**config.mk**
```make
export PLATFORM = ihp-sg13g2
export DESIGN_NAME = ring_priority_arbiter_flat
export DESIGN_NICKNAME = d
export VERILOG_FILES = /design/src/rtl/ring_priority_arbiter_if.sv /design/src/rtl/ring_priority_arbiter.sv /design/src/flat_wrapper.sv
export SDC_FILE = /design/constraint.sdc
export NUM_CORES = 1
export LEC_CHECK = 0
export ABC_AREA = 1
export BUFFER_PORTS_ARGS = -buffer_cell sg13g2_buf_2
export CAP_MARGIN = 40
export CORE_MARGIN = 20
export CORE_UTILIZATION = 52
export DETAILED_ROUTE_END_ITERATION = 8
export PLACE_DENSITY = 0.77
export SYNTH_ARGS = -nofsm -noshare
export SYNTH_HDL_FRONTEND = slang
export SYNTH_SLANG_ARGS = --single-unit
```
**constraint.sdc**
```tcl
create_clock -name clk -period 1.2 [get_ports clk]
set_clock_uncertainty 0.1 [all_clocks]
set_input_delay 0.3 -clock clk [delete_from_list [all_inputs] [get_ports clk]]
set_output_delay 0.3 -clock clk [all_outputs]
set_load 0.005 [all_outputs]
```
**src/rtl/ring_priority_arbiter_if.sv**
```systemverilog
// Requester <-> arbiter bundle: level requests and enable in, registered grant,
// grant index and priority pointer out.
interface ring_priority_arbiter_if #(
    parameter int N = 4
);
    localparam int IW = (N > 1) ? $clog2(N) : 1;

    logic          enable;
    logic [N-1:0]  req;
    logic [N-1:0]  grant;
    logic          grant_valid;
    logic [IW-1:0] grant_id;
    logic [N-1:0]  ptr;

    // Requester side drives requests and enable, observes the grant.
    modport master (
        output enable, req,
        input  grant, grant_valid, grant_id, ptr
    );

    // Arbiter side.
    modport slave (
        input  enable, req,
        output grant, grant_valid, grant_id, ptr
    );
endinterface

```
**src/rtl/ring_priority_arbiter.sv**
```systemverilog
// Round-robin arbiter with a one-hot ring pointer. A grant is held until the
// owner drops its request, or until it has been held MAX_HOLD cycles while
// someone else is waiting; the next owner is picked in the same edge.
module ring_priority_arbiter #(
    parameter int N        = 4,
    parameter int MAX_HOLD = 8
) (
    input  logic                      clk,
    input  logic                      reset,
    ring_priority_arbiter_if.slave    arb
);
    localparam int IW = (N > 1) ? $clog2(N) : 1;
    localparam int HW = $clog2(MAX_HOLD + 1);
    localparam logic [N-1:0]  ONE  = N'(1);
    localparam logic [HW-1:0] HMAX = HW'(MAX_HOLD);

    typedef enum logic {IDLE, BUSY} state_t;

    state_t        state;
    logic [HW-1:0] hold_cnt;
    logic [N-1:0]  grant_q;
    logic [N-1:0]  ptr_q;
    logic [IW-1:0] id_q;
    logic          gv_q;

    logic [N-1:0]  others;
    logic [N-1:0]  cand;
    logic          released;
    logic          timeout;
    logic          found;
    logic [IW-1:0] win;
    logic [N-1:0]  win_oh;
    logic [N-1:0]  win_ptr;
    int            pidx;

    assign arb.grant       = grant_q;
    assign arb.grant_valid = gv_q;
    assign arb.grant_id    = id_q;
    assign arb.ptr         = ptr_q;

    // Candidate set and circular priority scan starting at the pointer bit.
    always_comb begin
        others   = arb.req & ~grant_q;
        released = (arb.req & grant_q) == '0;
        timeout  = (hold_cnt == HMAX) && (|others) && arb.enable;
        cand     = (state == IDLE) ? arb.req : others;
        pidx     = 0;
        for (int i = 0; i < N; i++) begin
            if (ptr_q[i]) pidx = i;
        end
        found = 1'b0;
        win   = '0;
        for (int k = 0; k < N; k++) begin
            if (!found && cand[(pidx + k) % N]) begin
                found = 1'b1;
                win   = IW'((pidx + k) % N);
            end
        end
        win_oh  = ONE << win;
        win_ptr = ONE << ((int'(win) + 1) % N);
    end

    // Grant/pointer state machine; every new grant advances the pointer past the winner.
    always_ff @(posedge clk) begin
        if (reset) begin
            state    <= IDLE;
            grant_q  <= '0;
            gv_q     <= 1'b0;
            id_q     <= '0;
            ptr_q    <= ONE;
            hold_cnt <= '0;
        end else begin
            case (state)
                IDLE: begin
                    if (arb.enable && found) begin
                        grant_q  <= win_oh;
                        gv_q     <= 1'b1;
                        id_q     <= win;
                        ptr_q    <= win_ptr;
                        hold_cnt <= HW'(1);
                        state    <= BUSY;
                    end
                end
                BUSY: begin
                    if (released || timeout) begin
                        if (arb.enable && found) begin
                            grant_q  <= win_oh;
                            gv_q     <= 1'b1;
                            id_q     <= win;
                            ptr_q    <= win_ptr;
                            hold_cnt <= HW'(1);
                        end else begin
                            grant_q  <= '0;
                            gv_q     <= 1'b0;
                            id_q     <= '0;
                            hold_cnt <= '0;
                            state    <= IDLE;
                        end
                    end else if (hold_cnt != HMAX) begin
                        hold_cnt <= hold_cnt + HW'(1);
                    end
                end
                default: state <= IDLE;
            endcase
        end
    end
endmodule

```
**src/flat_wrapper.sv**
```systemverilog
// flat-port wrapper written by rule: the top's interface ports become plain ports
module ring_priority_arbiter_flat 
#(
    parameter int N        = 4,
    parameter int MAX_HOLD = 8
)
  (clk, reset, arb_enable, arb_req, arb_grant, arb_grant_valid, arb_grant_id, arb_ptr);
  ring_priority_arbiter_if #(.N(N)) arb_i ();
  input  logic clk;
  input  logic reset;
  input wire logic [$bits(arb_i.enable)-1:0] arb_enable;
  input wire logic [$bits(arb_i.req)-1:0] arb_req;
  output wire logic [$bits(arb_i.grant)-1:0] arb_grant;
  output wire logic [$bits(arb_i.grant_valid)-1:0] arb_grant_valid;
  output wire logic [$bits(arb_i.grant_id)-1:0] arb_grant_id;
  output wire logic [$bits(arb_i.ptr)-1:0] arb_ptr;
  assign arb_i.enable = arb_enable;
  assign arb_i.req = arb_req;
  assign arb_grant = arb_i.grant;
  assign arb_grant_valid = arb_i.grant_valid;
  assign arb_grant_id = arb_i.grant_id;
  assign arb_ptr = arb_i.ptr;
  ring_priority_arbiter #(.N(N), .MAX_HOLD(MAX_HOLD)) u_core (.clk(clk), .reset(reset), .arb(arb_i));
endmodule
```
==> summary.md <==
| Metric | Value |
|---|---|
| CP Data Arrival Time | `1.37 ns` |
| Yosys reg bits | `16` |
| Hold_ws | `0.181 ns` |
| Routed vias/inst | `5.22` |
| Effective utilization at floorplan | `0.577` |
| Routed via count | `1,357` |
| Pre-CTS WS | `-0.221 ns` |
| Final setup fails | `15` |
| Initial DRC Count | `~130` |
| Cells after synthesis | `166` |
| Num rows | `15` |
| Core Area | `around 3500 µm²` |
| Worst-Skew Late Latency | `0.19 ns` |
| Power Dens Cells | `787 nW/µm²` |
| NetSw | `roughly 0.83 mW` |
| Setup TNS | `-2.11 ns` |
| DRC | `0` |
| Die W | `103 µm` |
| Sequential power share | `0.417` |
| GRT Overall Usage | `0.0592` |
| Unrepaired setup endpoints after global routing | `true` |
| CTS Buffer Depth | `2` |
| Fin. Hold Viols | `0` |
| H-tree depth | `2` |
| Int Pwr | `1.45 mW` |
| Crit path top cell by count | `nand2_2` |
| Slew headroom | `0.924` |
| Remaining Overflow, GRT | `0` |
| Static Leak | `54.0 nW` |
| Worst-path clk slew | `about 0.050 ns` |
| Failing checks | `negative setup slack` |
| TritonCTS clock tree | `done` |
| Vias in the first global route | `1,260` |
| CP max FO | `5` |
| Largest net degree at the start of global routing | `8` |
| Post-synthesis sequential area ratio | `0.384` |
| Tap Count | `0` |
| Syn Area/Cell | `12.3 µm²` |
| Ports | `18` |
| Commonest non-fill, non-tap cells in the layout | `buf_1, nand2_1, nand2_2` |
| Area of the die | `10,500 µm²` |
| First-pass GRT wire length | `7040 µm` |
| Layout area overhead | `42.2%` |
| Worst VDD drop | `16,000 µV` |
| Critical path endpoint category | `register` |
| Tcrit/Tclk final | `1.16` |
| # nets final | `266` |
| Worst Setup Path Type | `register to register` |
| Commonest non-fill, non-tap cell in the layout | `buf_1` |
| Slowest cell on the critical path | `dfrbpq_2` |
| Max Cap Violations | `0` |
| Area fraction of the dominant cell type after synthesis | `0.384` |
| GP Congestion | `about 0.49` |
| Clk sinks | `16` |
| DP Wirelength | `3440 µm` |
| DR pass1 iterations | `4` |
| Layout cell share with drive strength beyond 1 | `0.315` |
| Worst slew pin tran | `around 0.19 ns` |
| Hold_buf cts | `0` |
| Worst path cell trace | `inv_4, nand2_1, nand2_2, nand2_2, nand2_2, nand2_2, inv_2, buf_1, o21ai_1, nor2b_2, inv_1, nand2_1, nand2_1` |
| Synth cell types | `20` |
| Sw frac | `0.365` |
| Yosys warns | `1` |
| WP data required | `1.17 ns` |
| TritonCTS Buffers | `5` |
| Combinational Power Share | `0.479` |
| Final min period | `1.39 ns` |
| Synth area leader | `dfrbpq_1` |
| Status | `finished, violations left` |
| IO buf count | `17` |
| FMAX | `0.718 GHz` |
| Die H | `103 µm` |
| Detailed Route WL | `between 4000 and 5000 µm` |
| Diode count | `0` |
| Top post-synthesis cells by area | `dfrbpq_1, nand2_1, nand3_1, nand2_2, a21oi_1` |
| Worst Setup Start Kind | `register` |
| Crit-path leading delay family | `simple AND/OR/NAND/NOR gates` |
| Antenna violations before repair | `0` |
| CTS root buffer | `buf_2` |
| Routed len/inst | `17.9 µm` |
| Fin. max-slew vios | `0` |
| Max-fanout violation count | `0` |
| Worst hold path class | `input port to register` |
| Slowest Stage Delay on Critical Path | `approximately 0.22 ns` |
| Final worst setup slack | `-0.193 ns` |
| Syn Std Cell Area | `between 2000 and 2500 µm²` |
| Crit path buf inv count | `4` |
| Clock power share | `0.104` |
| Antenna viol nets, final | `0` |
[power groups by stage]
| stage | logic (mW) | clock network [mW] | registers (mW) |
|---|---|---|---|
| floorplan | 0.564 | 0 | 0.950 |
| global placement | 0.868 | 0 | 0.951 |
| detailed placement | 0.899 | 0 | 0.956 |
| CTS | 0.961 | 0.242 | 0.949 |
| global route | 1.22 | 0.266 | 0.959 |
| finish | 1.10 | 0.238 | 0.952 |
[cell families (layout without fill, tap and decap cells)]
kind of cell | after synthesis | after routing | share of synthesized area
AO/OA/AOI/OAI | 16 | 16 | 0.0738
XOR/XNOR | 2 | 2 | 0.0142
buffers and inverters | 17 | 96 | 0.0613
flip-flops | 16 | 16 | 0.384
other | 1 | 16 | 0.00356
AND/OR/NAND/NOR | 114 | 114 | 0.463
[state kept, by name, indices dropped and copies added, names as in the netlist]
register                flops
u_core.arb.grant            4
u_core.arb.ptr              4
u_core.hold_cnt             4
u_core.arb.grant_id         2
u_core.arb.grant_valid      1
u_core.state                1
[synthesized netlist by cell type, drive strengths merged]
cell     n
a21oi   10
buf      1
dfrbpq  16
inv     16
nand2   69
nand2b   7
nand3   16
nand3b   2
nand4    2
nor2    12
nor2b    6
o21ai    6
tiehi    1
xnor2    2
[per-stage QoR]
step / util / power (mW) / instance area, µm² / instances
floorplan: - / 1.51 / 2180 / 181
global placement: 0.734 / 1.82 / 2600 / 237
detailed placement: 0.734 / 1.86 / 2600 / 237
CTS: 0.775 / 2.15 / 2740 / 252
global route: 0.821 / 2.45 / 2900 / 260
finish: 0.821 / 2.28 / 2900 / 260
[routing by layer]
metal / GRT usage / wire length, µm
Metal5: 0 / 0
Metal3: 0.0899 / 1880
Metal4: 0 / 223
Metal2: 0.155 / 2550
[final cells by class]
cell class                 count  area, µm²
fill                         168        635
tie                           16        116
timing repair buffer          72        575
sequential                    16        797
inverter                      16        102
multi-input combinational    132       1250
clock buffer                   8       67.1
[final timing paths]
path / slack (ns) / startpoint / to / depth (start not counted)
max: -0.19 / u_core.arb.ptr[2] / u_core.arb.grant[0] / 13
min: 0.18 / reset / u_core.hold_cnt[1] / 2
max reg2reg: -0.19 / u_core.arb.ptr[2] / u_core.arb.grant[0] / 13
min reg2reg: 0.21 / u_core.arb.grant_valid / u_core.arb.grant_valid / 2
[what timing repair did]
item,in CTS,in global routing
resized for setup,10,26
endpoints found under the setup margin,15,15
setup buffers,8,8
pin swaps,14,16
Power figures use the tool's default switching activity.
